This run uses the IHP SG13G2 PDK with a modified .lib file. The gates' delay, capacitance and power values were changed, so the results differ from those of the original IHP SG13G2. The other PDK files (.lef, .gds, wire RC) are unchanged.

<file path="config.mk">
export PLATFORM = ihp-sg13g2
export DESIGN_NAME = tl_phase_sched
export DESIGN_NICKNAME = d
export VERILOG_FILES = /design/src/rtl/tl_phase_sched.sv
export SDC_FILE = /design/constraint.sdc
export NUM_CORES = 1
export LEC_CHECK = 0
export ABC_AREA = 1
export BUFFER_PORTS_ARGS = -buffer_cell sg13g2_buf_4
export CAP_MARGIN = 20
export CORE_AREA = 20 20 83 86
export CTS_BUF_LIST = sg13g2_buf_16
export DETAILED_ROUTE_END_ITERATION = 10
export DIE_AREA = 0 0 103 106
export LIB_FILES = /design/modified/sg13g2_stdcell_typ_1p20V_25C.lib
export PLACE_DENSITY_LB_ADDON = 0.1
export SETUP_SLACK_MARGIN = 0.5
export SKIP_CTS_REPAIR_TIMING = 1
export SLEW_MARGIN = 15
export SYNTH_ARGS = -nofsm -noshare
export SYNTH_HDL_FRONTEND = slang
export SYNTH_SLANG_ARGS = --single-unit
</file>
<file path="constraint.sdc">
create_clock -name clk -period 1.3 [get_ports clk]
set_clock_uncertainty 0.2 [all_clocks]
set_input_delay 0.195 -clock clk [delete_from_list [all_inputs] [get_ports clk]]
set_output_delay 0.195 -clock clk [all_outputs]
set_load 0.02 [all_outputs]
</file>
<file path="src/rtl/tl_phase_sched.sv">
// Timed two-street phase scheduler with min/max green, fixed yellow and all-red clearance.
// Optional pedestrian all-red walk phase is built when TL_PED_EN is defined.
module tl_phase_sched #(
    parameter int MIN_GREEN = 4,
    parameter int MAX_GREEN = 12,
    parameter int YELLOW    = 3,
    parameter int ALLRED    = 1,
    parameter int PED_TIME  = 6,
    parameter int CW        = 4
) (
    input  logic       clk,
    input  logic       reset,
    input  logic       Ta,
    input  logic       Tb,
    input  logic       ped_req,
    output logic [1:0] La,
    output logic [1:0] Lb,
    output logic       walk,
    output logic [2:0] phase
);

    typedef enum logic [2:0] {
        ST_AG  = 3'd0,
        ST_AY  = 3'd1,
        ST_AR  = 3'd2,
        ST_BG  = 3'd3,
        ST_BY  = 3'd4,
        ST_BR  = 3'd5,
        ST_PED = 3'd6
    } state_t;

    localparam logic [CW-1:0] MIN_M1  = CW'(MIN_GREEN - 1);
    localparam logic [CW-1:0] MAX_M1  = CW'(MAX_GREEN - 1);
    localparam logic [CW-1:0] YEL_M1  = CW'(YELLOW - 1);
    localparam logic [CW-1:0] AR_M1   = CW'(ALLRED - 1);
    localparam logic [CW-1:0] PED_M1  = CW'(PED_TIME - 1);
    localparam logic [CW-1:0] CNT_MAX = '1;

    state_t        state_q, state_d;
    logic [CW-1:0] cnt_q, cnt_d;
    logic          ped_pend;
    logic          min_hit, max_hit, req_a, req_b;

`ifdef TL_PED_EN
    logic ped_pend_q, ped_pend_d;
    logic side_q, side_d;   // 0: street A held green before PED, 1: street B
    logic enter_ped;

    assign ped_pend  = ped_pend_q;
    assign enter_ped = (state_d == ST_PED) && (state_q != ST_PED);

    always_comb begin
        ped_pend_d = (ped_pend_q & ~enter_ped) | ped_req;
        side_d     = side_q;
        if (enter_ped) begin
            side_d = (state_q == ST_BY);
        end
    end

    always_ff @(posedge clk) begin
        if (reset) begin
            ped_pend_q <= 1'b0;
            side_q     <= 1'b0;
        end else begin
            ped_pend_q <= ped_pend_d;
            side_q     <= side_d;
        end
    end
`else
    logic unused_ped_req;
    assign unused_ped_req = ped_req;
    assign ped_pend       = 1'b0;
`endif

    assign min_hit = (cnt_q >= MIN_M1);
    assign max_hit = (cnt_q >= MAX_M1);
    assign req_a   = Ta & (~Tb | max_hit);
    assign req_b   = Tb & (~Ta | max_hit);

    always_comb begin
        state_d = state_q;
        case (state_q)
            ST_AG: if (min_hit && (req_b || ped_pend)) state_d = ST_BY == ST_BY ? ST_AY : ST_AY;
            ST_AY: if (cnt_q == YEL_M1) state_d = ped_pend ? ST_PED : ST_AR;
            ST_AR: if (cnt_q == AR_M1) state_d = ST_BG;
            ST_BG: if (min_hit && (req_a || ped_pend)) state_d = ST_BY;
            ST_BY: if (cnt_q == YEL_M1) state_d = ped_pend ? ST_PED : ST_BR;
            ST_BR: if (cnt_q == AR_M1) state_d = ST_AG;
`ifdef TL_PED_EN
            ST_PED: if (cnt_q == PED_M1) state_d = side_q ? ST_AG : ST_BG;
`else
            ST_PED: state_d = ST_AG;
`endif
            default: state_d = ST_AG;
        endcase
    end

    // Dwell counter restarts on every state change and saturates while a green is held.
    always_comb begin
        if (state_d != state_q) begin
            cnt_d = '0;
        end else if (cnt_q == CNT_MAX) begin
            cnt_d = cnt_q;
        end else begin
            cnt_d = cnt_q + 1'b1;
        end
    end

    always_ff @(posedge clk) begin
        if (reset) begin
            state_q <= ST_AG;
            cnt_q   <= '0;
        end else begin
            state_q <= state_d;
            cnt_q   <= cnt_d;
        end
    end

    always_comb begin
        La    = 2'b10;
        Lb    = 2'b10;
        phase = state_q;
        case (state_q)
            ST_AG:   La = 2'b00;
            ST_AY:   La = 2'b01;
            ST_BG:   Lb = 2'b00;
            ST_BY:   Lb = 2'b01;
            default: ;
        endcase
`ifdef TL_PED_EN
        walk = (state_q == ST_PED);
`else
        walk = 1'b0;
`endif
    end

`ifndef TL_PED_EN
    logic [CW-1:0] unused_ped_m1;
    assign unused_ped_m1 = PED_M1;
`endif

endmodule

</file>
<file path="ihp-sg13g2_excerpts/config.mk">
# From ihp-sg13g2/config.mk (excerpt)
# The design's config.mk overrides what is set with ?=.
export DONT_USE_CELLS += \
sg13g2_lgcp_1 \
sg13g2_sighold \
sg13g2_slgcp_1 \
sg13g2_dfrbp_2
export MIN_ROUTING_LAYER    ?= Metal2
export MAX_ROUTING_LAYER    ?= Metal5
</file>
<file path="ihp-sg13g2_excerpts/tech.lef">
# From ihp-sg13g2/lef/sg13g2_tech.lef (excerpt)
LAYER Metal1
  TYPE ROUTING ;
  DIRECTION HORIZONTAL ;
  PITCH 0.42 ;
  WIDTH 0.16 ;
END Metal1
LAYER Metal2
  TYPE ROUTING ;
  DIRECTION VERTICAL ;
  PITCH 0.48 ;
  WIDTH 0.20 ;
END Metal2
LAYER Metal3
  TYPE ROUTING ;
  DIRECTION HORIZONTAL ;
  PITCH 0.42 ;
  WIDTH 0.20 ;
END Metal3
LAYER Metal4
  TYPE ROUTING ;
  DIRECTION VERTICAL ;
  PITCH 0.48 ;
  WIDTH 0.20 ;
END Metal4
LAYER Metal5
  TYPE ROUTING ;
  DIRECTION HORIZONTAL ;
  PITCH 0.42 ;
  WIDTH 0.20 ;
END Metal5
# From ihp-sg13g2/lef/sg13g2_stdcell.lef (excerpt)
SITE CoreSite
  CLASS CORE ;
  SIZE 0.48 BY 3.78 ;
END CoreSite
</file>
<file path="ihp-sg13g2_excerpts/setRC.tcl">
# From ihp-sg13g2/setRC.tcl (excerpt)
# Resistance in kohm and capacitance in pF, per um of wire. Final timing uses extracted values instead.
set_layer_rc -layer Metal2 -resistance 2.53519E-03 -capacitance 1.69121E-04
set_layer_rc -layer Metal3 -resistance 1.54329E-03 -capacitance 1.82832E-04
set_layer_rc -layer Metal4 -resistance 6.31424E-04 -capacitance 1.66454E-04
set_layer_rc -layer Metal5 -resistance 6.84051E-04 -capacitance 8.57431E-05
set_wire_rc -signal -resistance 2.07259E-03 -capacitance 1.73072E-04
set_wire_rc -clock -resistance 2.48603E-03 -capacitance 1.44812E-04
</file>
<file path="ihp-sg13g2_excerpts/modified/cells.lib">
/* Modified .lib (not the original IHP SG13G2 values) */
/* Excerpt of the modified library that the flow read. It holds, for a selection of cell families,
   the type with the most total area after synthesis (run 1). It also covers part of the worst setup
   path after synthesis (run 1). Some of that path's arcs have their delay table, with only the
   index points near the path's slews and loads. Further tables are examples, with their first few
   index points only. Everything else is left out. */
/* /design/modified/sg13g2_stdcell_typ_1p20V_25C.lib (modified) */
library (sg13g2_stdcell_typ_1p20V_25C) {
  delay_model : table_lookup;
  capacitive_load_unit (1,pf);
  leakage_power_unit : "1pW";
  time_unit : "1ns";
  voltage_unit : "1V";
  nom_voltage : 1.2;
  power_lut_template (POWER_7x7ds1) {
    variable_1 : input_transition_time;
    variable_2 : total_output_net_capacitance;
  }
  lu_table_template (TIMING_DELAY_7x7ds1) {
    variable_1 : input_net_transition;
    variable_2 : total_output_net_capacitance;
  }
  power_lut_template (passive_POWER_7x1ds1) {
    variable_1 : input_transition_time;
  }
  cell (sg13g2_a21oi_1) {
    area : 9.072;
    cell_leakage_power : 65.2519;
    pin (Y) {
      direction : "output";
      function : "!((A1*A2)+B1)";
      timing () {
        related_pin : "A1";
        timing_sense : negative_unate;
        timing_type : combinational;
        cell_rise (TIMING_DELAY_7x7ds1) {
          index_1 ("0.0186, 0.0966, 0.174");
          index_2 ("0.001, 0.0234, 0.039");
          values ( \
            "0.0530085, 0.201934, 0.303672", \
            "0.082092, 0.238613, 0.340829", \
            "0.0980124, 0.269451, 0.372968" \
          );
        }
      }
    }
    pin (A1) {
      direction : "input";
      capacitance : 0.00244128;
      rise_capacitance : 0.0024186;
      fall_capacitance : 0.00246396;
    }
    pin (A2) {
      direction : "input";
      capacitance : 0.00247009;
      rise_capacitance : 0.00250761;
      fall_capacitance : 0.00243256;
    }
    pin (B1) {
      direction : "input";
      capacitance : 0.00233141;
      rise_capacitance : 0.00238853;
      fall_capacitance : 0.00227431;
    }
  }
  cell (sg13g2_and2_1) {
    area : 9.072;
    cell_leakage_power : 114.216;
    pin (X) {
      direction : "output";
      function : "(A*B)";
      timing () {
        related_pin : "B";
        timing_sense : positive_unate;
        timing_type : combinational;
        cell_rise (TIMING_DELAY_7x7ds1) {
          index_1 ("0.0966, 0.174");
          index_2 ("0.001, 0.0234");
          values ( \
            "0.103818, 0.174842", \
            "0.125317, 0.197564" \
          );
        }
      }
    }
    pin (A) {
      direction : "input";
      capacitance : 0.00193235;
      rise_capacitance : 0.00193372;
      fall_capacitance : 0.00193096;
    }
    pin (B) {
      direction : "input";
      capacitance : 0.00192745;
      rise_capacitance : 0.00196802;
      fall_capacitance : 0.00188688;
    }
  }
  cell (sg13g2_buf_1) {
    area : 7.2576;
    cell_leakage_power : 59.5712;
    pin (X) {
      direction : "output";
      function : "A";
      timing () {
        related_pin : "A";
        timing_sense : positive_unate;
        timing_type : combinational;
        cell_rise (TIMING_DELAY_7x7ds1) {
          index_1 ("0.0186, 0.0966, 0.174");
          index_2 ("0.001, 0.0234");
          values ( \
            "0.0492039, 0.114162", \
            "0.0821446, 0.147736", \
            "0.10275, 0.169071" \
          );
        }
      }
    }
    pin (A) {
      direction : "input";
      capacitance : 0.00215022;
      rise_capacitance : 0.00217809;
      fall_capacitance : 0.00212235;
    }
  }
  cell (sg13g2_dfrbpq_1) {
    area : 48.9888;
    cell_leakage_power : 382.887;
    pin (Q) {
      direction : "output";
      function : "IQ";
      timing () {
        related_pin : "CLK";
        timing_sense : non_unate;
        timing_type : rising_edge;
        cell_fall (TIMING_DELAY_7x7ds1) {
          index_1 ("0.0186, 0.0966, 0.174");
          index_2 ("0.0234, 0.039");
          values ( \
            "0.282309, 0.329037", \
            "0.333252, 0.380164", \
            "0.367344, 0.414206" \
          );
        }
      }
    }
    pin (CLK) {
      direction : "input";
      capacitance : 0.00274198;
      rise_capacitance : 0.00293966;
      fall_capacitance : 0.00251136;
      internal_power () {
        rise_power (passive_POWER_7x1ds1) {
          index_1 ("0.0186, 0.0966");
          values ( \
            "0.0183377, 0.0176964" \
          );
        }
      }
    }
    pin (D) {
      direction : "input";
      capacitance : 0.00140542;
      rise_capacitance : 0.00139543;
      fall_capacitance : 0.00141542;
    }
    pin (RESET_B) {
      direction : "input";
      capacitance : 0.00503579;
      rise_capacitance : 0.00504562;
      fall_capacitance : 0.0050276;
    }
    ff (IQ,IQN) {
      clear : "RESET_B'";
      clocked_on : "CLK";
      next_state : "D";
    }
  }
  cell (sg13g2_inv_1) {
    area : 5.4432;
    cell_leakage_power : 52.2927;
    pin (Y) {
      direction : "output";
      function : "!(A)";
      internal_power () {
        related_pin : "A";
        rise_power (POWER_7x7ds1) {
          index_1 ("0.0186, 0.0966");
          index_2 ("0.001, 0.0234, 0.039");
          values ( \
            "0.00185241, 0.00238209, 0.0023748", \
            "0.00185186, 0.00208724, 0.00218076" \
          );
        }
      }
    }
    pin (A) {
      direction : "input";
      capacitance : 0.00260938;
      rise_capacitance : 0.00265647;
      fall_capacitance : 0.0025623;
    }
  }
  cell (sg13g2_inv_2) {
    area : 7.2576;
    pin (Y) {
      direction : "output";
      function : "!(A)";
      timing () {
        related_pin : "A";
        timing_sense : negative_unate;
        timing_type : combinational;
        cell_rise (TIMING_DELAY_7x7ds1) {
          index_1 ("0.0186, 0.0966, 0.174");
          index_2 ("0.001, 0.0468");
          values ( \
            "0.0200276, 0.0944184", \
            "0.0377031, 0.141922", \
            "0.0462857, 0.179318" \
          );
        }
      }
    }
    pin (A) {
      direction : "input";
      capacitance : 0.00516414;
      rise_capacitance : 0.00525652;
      fall_capacitance : 0.00507175;
    }
  }
  cell (sg13g2_nand2_2) {
    area : 10.8864;
    cell_leakage_power : 115.628;
    pin (Y) {
      direction : "output";
      function : "!(A*B)";
      timing () {
        related_pin : "A";
        timing_sense : negative_unate;
        timing_type : combinational;
        cell_rise (TIMING_DELAY_7x7ds1) {
          index_1 ("0.0186, 0.0966, 0.174");
          index_2 ("0.001, 0.0468, 0.078");
          values ( \
            "0.0368006, 0.156048, 0.234119", \
            "0.0701494, 0.232834, 0.313614", \
            "0.0862628, 0.293333, 0.383675" \
          );
        }
      }
    }
    pin (A) {
      direction : "input";
      capacitance : 0.00564754;
      rise_capacitance : 0.00574106;
      fall_capacitance : 0.00555402;
    }
    pin (B) {
      direction : "input";
      capacitance : 0.00577026;
      rise_capacitance : 0.00601183;
      fall_capacitance : 0.00552869;
    }
  }
  cell (sg13g2_nor2_2) {
    area : 10.8864;
    pin (Y) {
      direction : "output";
      function : "!(A+B)";
      timing () {
        related_pin : "A";
        timing_sense : negative_unate;
        timing_type : combinational;
        cell_rise (TIMING_DELAY_7x7ds1) {
          index_1 ("0.0966, 0.174, 0.3294");
          index_2 ("0.001, 0.0234");
          values ( \
            "0.0796647, 0.17386", \
            "0.0947298, 0.204127", \
            "0.112574, 0.252073" \
          );
        }
      }
    }
    pin (A) {
      direction : "input";
      capacitance : 0.00470069;
      rise_capacitance : 0.00466366;
      fall_capacitance : 0.00473772;
    }
    pin (B) {
      direction : "input";
      capacitance : 0.0045395;
      rise_capacitance : 0.00465841;
      fall_capacitance : 0.00442058;
    }
  }
  cell (sg13g2_nor3_2) {
    area : 16.3296;
    cell_leakage_power : 77.9982;
    pin (Y) {
      direction : "output";
      function : "!(A+B+C)";
      timing () {
        related_pin : "B";
        timing_sense : negative_unate;
        timing_type : combinational;
        cell_fall (TIMING_DELAY_7x7ds1) {
          index_1 ("0.0186, 0.0966");
          index_2 ("0.001, 0.0468");
          values ( \
            "0.0330152, 0.100378", \
            "0.0673259, 0.159904" \
          );
        }
      }
      internal_power () {
        related_pin : "C";
        rise_power (POWER_7x7ds1) {
          index_1 ("0.0186, 0.0966");
          index_2 ("0.001, 0.0468");
          values ( \
            "0.00835887, 0.00947834", \
            "0.00810337, 0.00882994" \
          );
        }
      }
    }
    pin (A) {
      direction : "input";
      capacitance : 0.00466535;
      rise_capacitance : 0.00461207;
      fall_capacitance : 0.00471863;
    }
    pin (B) {
      direction : "input";
      capacitance : 0.00465896;
      rise_capacitance : 0.00465762;
      fall_capacitance : 0.00466029;
    }
    pin (C) {
      direction : "input";
      capacitance : 0.0045132;
      rise_capacitance : 0.00465195;
      fall_capacitance : 0.00437444;
    }
  }
  cell (sg13g2_tiehi) {
    area : 7.2576;
    cell_leakage_power : 44.1302;
    pin (L_HI) {
      direction : "output";
      function : "1";
    }
  }
}
</file>
The following results are with the modified .lib, not the original.
Cells and area after synthesis (run 1), for the excerpt's cell types
Instances and area: dfrbpq_1 (count 7, area 342.9 um^2); nor3_2 (count 9, area 147.0 um^2); nor2_2 (count 11, area 119.8 um^2); inv_1 (count 13, area 70.8 um^2); a21oi_1 (count 7, area 63.5 um^2); inv_2 (count 5, area 36.3 um^2); and2_1 (count 3, area 27.2 um^2); nand2_2 (count 1, area 10.9 um^2); buf_1 (count 1, area 7.3 um^2); tiehi (count 1, area 7.3 um^2); other types (11) (count 23, area 212.3 um^2); all cells (count 81, area 1045.1 um^2).

Worst setup path after synthesis (run 1), arc by arc
OpenSTA, ideal clock, no wires.

Kind: register -> register. Launch clock arrival: 0.0000 ns.

Arc by arc: dfrbpq_1 (pins CLK -> Q, transitions rise -> fall, slew at the input 0.0000 ns, load 0.0368 pF, arc delay 0.3101 ns, arrival at the output 0.3101 ns); nor2_2 (pins A -> Y, transitions fall -> rise, slew at the input 0.1598 ns, load 0.0072 pF, arc delay 0.1214 ns, arrival at the output 0.4315 ns); inv_2 (pins A -> Y, transitions rise -> fall, slew at the input 0.0884 ns, load 0.0244 pF, arc delay 0.0822 ns, arrival at the output 0.5137 ns); nor2_2 (pins B -> Y, transitions fall -> rise, slew at the input 0.0608 ns, load 0.0244 pF, arc delay 0.1532 ns, arrival at the output 0.6669 ns); and2_1 (pins B -> X, transitions rise -> rise, slew at the input 0.1534 ns, load 0.0071 pF, arc delay 0.1391 ns, arrival at the output 0.8060 ns); nor2_2 (pins B -> Y, transitions rise -> fall, slew at the input 0.0459 ns, load 0.0075 pF, arc delay 0.0464 ns, arrival at the output 0.8524 ns); inv_2 (pins A -> Y, transitions fall -> rise, slew at the input 0.0642 ns, load 0.0047 pF, arc delay 0.0377 ns, arrival at the output 0.8901 ns); nor3_2 (pins B -> Y, transitions rise -> fall, slew at the input 0.0289 ns, load 0.0047 pF, arc delay 0.0432 ns, arrival at the output 0.9333 ns); nor3_2 (pins B -> Y, transitions fall -> rise, slew at the input 0.0465 ns, load 0.0053 pF, arc delay 0.1177 ns, arrival at the output 1.0510 ns); inv_2 (pins A -> Y, transitions rise -> fall, slew at the input 0.0981 ns, load 0.0175 pF, arc delay 0.0722 ns, arrival at the output 1.1232 ns); nor3_2 (pins C -> Y, transitions fall -> rise, slew at the input 0.0514 ns, load 0.0014 pF, arc delay 0.0735 ns, arrival at the output 1.1967 ns).

Arrival: 1.1967 ns. Data required time: 0.9241 ns. Path slack: -0.2726 ns.

The following results are with the modified .lib, not the original.
==> results of run 1 <==
-- worst paths after layout --
check	slack [ps]	end	startpoint
worst max register to register	-200	cnt_q[3]$_SDFFE_PP0N_	cnt_q[3]$_SDFFE_PP0N_
worst min register to register	330	cnt_q[1]$_SDFFE_PP0N_	cnt_q[2]$_SDFFE_PP0N_
worst max-delay path	-200	cnt_q[3]$_SDFFE_PP0N_	cnt_q[3]$_SDFFE_PP0N_
worst min-delay path	30	phase[1]$_SDFF_PP0_	reset
-- routing by layer --
metal   wire [um]  track usage (%)  share of wire [%]  up-vias
Metal5          0                0                  0        -
Metal4          2                0              0.098        0
Metal3        883             4.31                 43        2
Metal2       1150             7.63                 57      239
Metal1          -                -                  -      343
-- Yosys cell counts (all sizes together) --
cell / count / area share [%]
nand2: 2 / 1.7
tielo: 1 / 0.69
tiehi: 1 / 0.69
nor2b: 5 / 4.7
dfrbpq: 7 / 33
a221oi: 1 / 1.4
and2: 4 / 3.6
buf: 1 / 0.69
inv: 18 / 10
a21oi: 8 / 7.5
nor3: 11 / 16
nor2: 20 / 18
and3: 2 / 2.4
-- flip-flops by register name, summed over array words and instances (netlist names) --
register and count:
cnt_q 4, phase 3
-- cell usage in the layout (no fill, tap or decap) --
master and count:
inv_2 8, and3_2 1, and3_1 1, nor2b_1 2, nand2_2 1, and2_1 3
nand2_1 1, buf_16 3, buf_1 22, nor3_1 2, nor2_2 14, inv_1 11
a21oi_2 3, buf_4 7, nor2b_2 3, and2_2 1, dfrbpq_2 7, a21oi_1 5
a221oi_1 1, buf_2 7, buf_8 3, nor3_2 9, tiehi 7, tielo 1
nor2_1 6
-- report_power, final --
group	switching, mW	internal [mW]
combinational	0.186	0.279
clock	0.0821	0.475
sequential	0.0328	0.598
-- cells by family after synthesis --
family	share of synthesized area (%)
flip-flops	32.8
buffers and inverters	10.9
AND/OR/NAND/NOR	46.0
AO/OA/AOI/OAI	8.85
other	1.39
-- through the flow --
stage / hold slack [ps] / setup slack [ps] / area (sq um) / instances
after floorplan: 62.7 / -212 / 1100 / 87
after CTS: 28.5 / -192 / 1570 / 125
after global placement: 153 / -146 / 1420 / 121
final: 28.1 / -204 / 1670 / 129
after detailed placement: 156 / -178 / 1420 / 121
after global routing: 26.2 / -315 / 1670 / 129
-- worst reg2reg max path: cells and delay by family (launching register included) --
family / cells / stage delay, ps
AND/OR/NAND/NOR: 7 / 610
flip-flops: 1 / 240
AO/OA/AOI/OAI: 1 / 70
buffers and inverters: 3 / 190
-- cell type report --
cell class / count / area (sq um) / share of cell area (%)
Clock buffer: 3 / 136 / 8.17
Clock inverter: 1 / 5.44 / 0.327
Inverter: 18 / 112 / 6.75
Multi-Input combinational cell: 53 / 602 / 36.2
Sequential cell: 7 / 356 / 21.4
Tie cell: 8 / 58.1 / 3.49
Timing Repair Buffer: 39 / 396 / 23.7
==> results.py, run 1 <==
metrics = {
    "outcome": {
        "status": "finished, violations left",
        "violations": "negative setup slack",
    },
    "timing": {
        "worst_pin_slew_ps": 192,
        "drv_fanout": 0,
        "drv_slew": 0,
        "final.min_clock_period_ps": 1500,
        "setup_violations": 7,
        "setup_tns_ps": -911,
        "fin_ws_ps": -204,
        "rsz0062_at_grt": "true",
        "hold_viol": 0,
        "fmax_mhz": 665,
        "fin_crit_sh_pct": 116,
        "slew_headroom_pct": 92.3,
    },
    "floorplan": {
        "row_count": 16,
        "die_y_um": 106,
        "tapCellCount": 0,
        "start_util_pct": 27.7,
        "ios": 13,
        "core_region_area_sq_um": 3770,
        "die_w_um": 103,
        "dieArea_sq_um": 10900,
    },
    "detailed_routing": {
        "drtAntennaViolNets": 0,
        "drt-initial-drc-count": 10,
        "drtPass1Iterations": 2,
        "wl_per_cell_um": 15.8,
        "viasPerCell": 4.53,
        "routed_wl_um": 2040,
        "drc": 0,
        "num_vias": 584,
    },
    "placement": {
        "dp_hpwl_um": 1710,
        "numPortBuffers": 10,
        "gp_congestion": 0.468,
    },
    "clocking": {
        "cts_max_path_buffers": 2,
        "cts_made_buffers": 3,
        "cts_root_buffer": "buf_16",
        "clkSinkCount": 7,
        "cts_tree": "built",
        "insertion_delay_ps": 120,
        "htreeDepth": 1,
        "path_clk_slew_ps": 20,
    },
    "setup_path": {
        "endpoint_kind": "flop",
        "cp-start-kind": "flop",
        "path_buf_inv": 3,
        "worst_ep_required_time_ps": 1040,
        "path_delay_family": "simple AND/OR/NAND/NOR gates",
        "worstRegToRegCells": 11,
        "crit_top_cell": "nor2_2",
        "worstPathArrival_ps": 1250,
        "slowest_stage": "dfrbpq_2",
        "crit_path_max_fanout": 4,
        "slowest_delay_ps": 240,
        "path_cells": "nor2_2, buf_1, and2_2, inv_2, nor2_2, nor2_2, nor2_2, a21oi_2, nor3_2, inv_2, nor3_2",
        "crit_cells": 11,
        "worstSetupPathType": "reg2reg",
    },
    "grt": {
        "first_global_vias": 596,
        "antenna_found_initial": 0,
        "grt_start_max_net_pins": 7,
        "grt_pass1_wl_um": 3280,
        "grtUsageTotal_pct": 2.86,
        "grt_overflow": 0,
    },
    "layout": {
        "syn_to_final_growth_pct": 59.4,
        "drive_gt1_share_pct": 51.9,
        "fill_cells": 245,
        "antenna_cells": 0,
        "utilization_pct": 44.1,
        "nNetsFinal": 135,
    },
    "synthesis": {
        "seq_area_frac_synth_pct": 32.8,
        "netlist-cell-type-count": 21,
        "netlist_area_sq_um": 1050,
        "synth_cells": 81,
        "yosysWarnings": 1,
        "syn_avg_cell_area_sq_um": 12.9,
        "ys_ff_latch": 7,
    },
    "worst_hold_path": {
        "hold_path_depth": 2,
        "hold_path_class": "in2reg",
    },
    "job": {
        "max_cap_viol_count": 0,
    },
    "pwr": {
        "vdd_drop_max_v": 0.00981,
        "total_power_mw": 1.65,
        "p_leak_nw": 104,
        "power.density_nw_per_um2": 993,
    },
}
Note: power is estimated with default switching activity, not from simulation.
==> inputs of run 2 (changes only) <==
PLACE_DENSITY_LB_ADDON = not set   (was 0.1)
clock period = 1.6 ns   (was 1.3 ns; I/O delays follow)
The following results are with the modified .lib, not the original.
==> results.py, run 2 (same netlist as run 1, synthesis figures left out) <==
metrics = {
    "outcome": {
        "status": "finished, final reports clean",
    },
    "layout": {
        "final_cells": 114,
        "final_common_cell": "nor2_2",
        "syn_to_final_growth_pct": 43.9,
        "antenna_cells": 0,
        "registers.top_by_ff_count": "cnt_q",
        "design_area_sq_um": 1500,
        "nNetsFinal": 120,
        "final_cell_mix": "nor2_2, inv_1, buf_1",
        "multi_input_area_sq_um": 591,
        "seq_area_sq_um": 356,
        "drive_gt1_share_pct": 50.0,
        "largest_register_ffs": 4,
        "fill_cells": 249,
    },
    "grt": {
        "grt_start_max_net_pins": 8,
        "first_global_vias": 562,
        "grtUsageTotal_pct": 2.62,
        "grt_overflow": 0,
        "antenna_found_initial": 0,
        "grt_pass1_wl_um": 2970,
    },
    "timing": {
        "setup_tns_ps": 0,
        "final.min_clock_period_ps": 1470,
        "fmax_mhz": 682,
        "drv_slew": 0,
        "rsz0062_at_grt": "true",
        "fin_crit_sh_pct": 91.7,
        "worst_pin_slew_ps": 188,
        "setup_violations": 0,
        "hold_viol": 0,
        "drv_fanout": 0,
        "slew_headroom_pct": 92.5,
    },
    "clocking": {
        "clkSinkCount": 7,
        "insertion_delay_ps": 120,
        "cts_tree": "built",
        "path_clk_slew_ps": 20,
        "cts_made_buffers": 3,
        "cts_root_buffer": "buf_16",
        "htreeDepth": 1,
        "cts_max_path_buffers": 2,
    },
    "floorplan": {
        "tapCellCount": 0,
        "dieArea_sq_um": 10900,
        "die_y_um": 106,
        "core_region_area_sq_um": 3770,
        "start_util_pct": 27.7,
        "die_w_um": 103,
        "row_count": 16,
        "ios": 13,
    },
    "setup_path": {
        "worstRegToRegCells": 10,
        "crit_path_max_fanout": 4,
        "path_buf_inv": 2,
        "worstPathArrival_ps": 1200,
        "endpoint_kind": "flop",
        "path_delay_family": "simple AND/OR/NAND/NOR gates",
        "slowest_stage": "dfrbpq_2",
        "worst_ep_required_time_ps": 1340,
        "cp-start-kind": "flop",
        "crit_cells": 10,
        "crit_top_cell": "nor2_2",
        "path_cells": "nor2_2, and2_1, nor2_2, nor2_2, inv_2, nor2_2, a21oi_2, nor3_2, inv_2, nor3_2",
        "worstSetupPathType": "reg2reg",
        "slowest_delay_ps": 260,
    },
    "worst_hold_path": {
        "hold_path_class": "in2reg",
        "hold_path_depth": 2,
    },
    "placement": {
        "dp_hpwl_um": 1430,
        "postPlaceCellArea_sq_um": 1250,
        "numPortBuffers": 10,
        "gp_congestion": 0.486,
        "dp.cells": 97,
    },
    "detailed_routing": {
        "drtPass1Iterations": 4,
        "drc": 0,
        "num_vias": 563,
        "drtAntennaViolNets": 0,
        "wl_per_cell_um": 16.6,
        "routed_wl_um": 1890,
        "viasPerCell": 4.94,
        "drt-initial-drc-count": 29,
    },
    "pwr": {
        "power.density_nw_per_um2": 848,
        "p_leak_nw": 110,
        "total_power_mw": 1.28,
        "vdd_drop_max_v": 0.00990,
    },
    "job": {
        "max_cap_viol_count": 0,
    },
}
[run 2: cell count changes in the layout (fill, tap and decap cells not counted), sizes merged]
cell / delta
buf: -15
[run 2: path summary, 6_finish.rpt]
path	slack (ps)	startpoint	endpoint
worst max-delay path	130	cnt_q[3]$_SDFFE_PP0N_	cnt_q[1]$_SDFFE_PP0N_
worst min-delay path	70	reset	phase[0]$_SDFF_PP0_
worst max register to register	130	cnt_q[3]$_SDFFE_PP0N_	cnt_q[1]$_SDFFE_PP0N_
worst min register to register	280	cnt_q[3]$_SDFFE_PP0N_	cnt_q[3]$_SDFFE_PP0N_
[run 2: report_power, final]
group,internal (mW),switching [mW]
registers,0.486,0.0306
logic,0.168,0.138
clock network,0.386,0.0672
[run 2: layout make-up]
class	instances	share of cell area, %
clock inverters	1	0.362
flip-flops and latches	7	23.6
tie cells	8	3.86
inverters	18	7.24
repair buffers	24	16.5
multi-input cells	53	39.3
clock buffers	3	9.05
[run 2: per-layer routing]
layer   track usage (%)  vias to the layer above  wire length, um
Metal3             3.88                        6              810
Metal1                -                      313                -
Metal5                0                        -                0
Metal4                0                        0               15
Metal2             7.08                      244             1060
[run 2: worst register-to-register path, delay by kind of cell (launching register included)]
family	cells	stage delay, ps
simple gates	7	640
flops	1	260
buf+inv	2	120
compound gates	1	70
[run 2: metrics by stage]
| step | hold WS, ps | utilization (%) | setup WS, ps |
|---|---|---|---|
| floorplan | 108 | - | 88.3 |
| global placement | 197 | 33.1 | 151 |
| detailed placement | 201 | 33.1 | 140 |
| CTS | 73.9 | 36.9 | 123 |
| global route | 73.9 | 39.9 | 33.2 |
| finish | 73.7 | 39.9 | 133 |
==> inputs of run 3 (changes only) <==
PLACE_DENSITY_LB_ADDON = 0.2   (was not set)
RECOVER_POWER = 50   (was not set)
The following results are with the modified .lib, not the original.
==> results.py, run 3 (same netlist as run 1, synthesis figures left out) <==
metrics = {
    "outcome": {
        "status": "finished, final reports clean",
    },
    "layout": {
        "registers.top_by_ff_count": "cnt_q",
        "design_area_sq_um": 1460,
        "final_cells": 109,
        "final_cell_mix": "inv_1, nor2_2, buf_1",
        "nNetsFinal": 115,
        "antenna_cells": 0,
        "largest_register_ffs": 4,
        "drive_gt1_share_pct": 50.5,
        "syn_to_final_growth_pct": 39.2,
    },
    "clocking": {
        "clkSinkCount": 7,
        "cts_tree": "built",
        "insertion_delay_ps": 120,
        "path_clk_slew_ps": 20,
        "htreeDepth": 1,
        "cts_made_buffers": 3,
        "cts_max_path_buffers": 2,
        "cts_root_buffer": "buf_16",
    },
    "floorplan": {
        "die_w_um": 103,
        "row_count": 16,
        "tapCellCount": 0,
        "die_y_um": 106,
        "dieArea_sq_um": 10900,
        "core_region_area_sq_um": 3770,
        "start_util_pct": 27.7,
        "ios": 13,
    },
    "detailed_routing": {
        "drt-initial-drc-count": 25,
        "drc": 0,
        "drtAntennaViolNets": 0,
        "drtPass1Iterations": 3,
        "num_vias": 518,
        "viasPerCell": 4.75,
        "wl_per_cell_um": 16.8,
        "routed_wl_um": 1830,
    },
    "timing": {
        "rsz0062_at_grt": "true",
        "fin_crit_sh_pct": 93.9,
        "slew_headroom_pct": 92.1,
        "drv_slew": 0,
        "setup_violations": 0,
        "worst_pin_slew_ps": 197,
        "final.min_clock_period_ps": 1500,
        "drv_fanout": 0,
        "hold_slack_ps": 70.9,
        "fmax_mhz": 666,
        "setup_tns_ps": 0,
        "hold_viol": 0,
    },
    "grt": {
        "grt_overflow": 0,
        "first_global_vias": 506,
        "grt_pass1_wl_um": 2950,
        "grtUsageTotal_pct": 2.47,
        "antenna_found_initial": 0,
        "grt_start_max_net_pins": 8,
    },
    "setup_path": {
        "path_cells": "inv_1, nor2_1, and2_2, inv_2, nor2_2, nor2_2, buf_1, nor3_2, and3_2, nor3_2",
        "path_buf_inv": 3,
        "path_delay_family": "simple AND/OR/NAND/NOR gates",
        "slowest_stage": "dfrbpq_2",
        "endpoint_kind": "flop",
        "slowest_delay_ps": 270,
        "crit_path_max_fanout": 4,
        "worstSetupPathType": "reg2reg",
        "cp-start-kind": "flop",
        "worst_ep_required_time_ps": 1350,
        "worstPathArrival_ps": 1260,
    },
    "pwr": {
        "p_leak_nw": 113,
        "total_power_mw": 1.27,
        "vdd_drop_max_v": 0.00398,
        "power.density_nw_per_um2": 874,
    },
    "placement": {
        "dp.cells": 97,
        "dp_hpwl_um": 1430,
        "numPortBuffers": 10,
        "postPlaceCellArea_sq_um": 1250,
        "gp_congestion": 0.481,
    },
    "worst_hold_path": {
        "hold_path_class": "in2reg",
    },
    "job": {
        "max_cap_viol_count": 0,
    },
}
run 3: worst reg2reg max path: stages, from the launching register on:
cell	delay, ps
dfrbpq_2	270
inv_1	50
nor2_1	60
and2_2	130
inv_2	40
nor2_2	70
nor2_2	60
buf_1	80
nor3_2	120
and3_2	210
nor3_2	70
run 3: path summary, 6_finish.rpt:
kind	start	end	slack (ps)	cells past startpoint
min	reset	phase[0]$_SDFF_PP0_	70	2
min reg2reg	cnt_q[3]$_SDFFE_PP0N_	cnt_q[3]$_SDFFE_PP0N_	260	2
max reg2reg	cnt_q[1]$_SDFFE_PP0N_	cnt_q[3]$_SDFFE_PP0N_	100	10
max	cnt_q[1]$_SDFFE_PP0N_	cnt_q[3]$_SDFFE_PP0N_	100	10
run 3: area by class of cell:
cell class	instances	area, sq um
tie	8	58.1
sequential	7	356
clock inverter	1	5.44
timing repair buffer	19	198
clock buffer	3	136
inverter	18	111
multi-input combinational	53	591
fill	254	2320
run 3: where the power goes:
part,internal [mW],switching [mW],total [mW]
sequential,0.486,0.0298,0.516
combinational,0.167,0.139,0.306
clock,0.386,0.0646,0.451
run 3: metal layers:
layer   track usage (%)  wire (um)
Metal5                0          0
Metal4                0          7
Metal3             3.26        734
Metal2             7.22       1090
run 3: through the flow:
| step | setup slack [ps] | utilization [%] |
|---|---|---|
| finish | 97.7 | 38.6 |
| global route | -12.8 | 38.6 |
| CTS | 103 | 36.9 |
| detailed placement | 121 | 33.1 |
| global placement | 137 | 33.1 |
| floorplan | 88.3 | - |
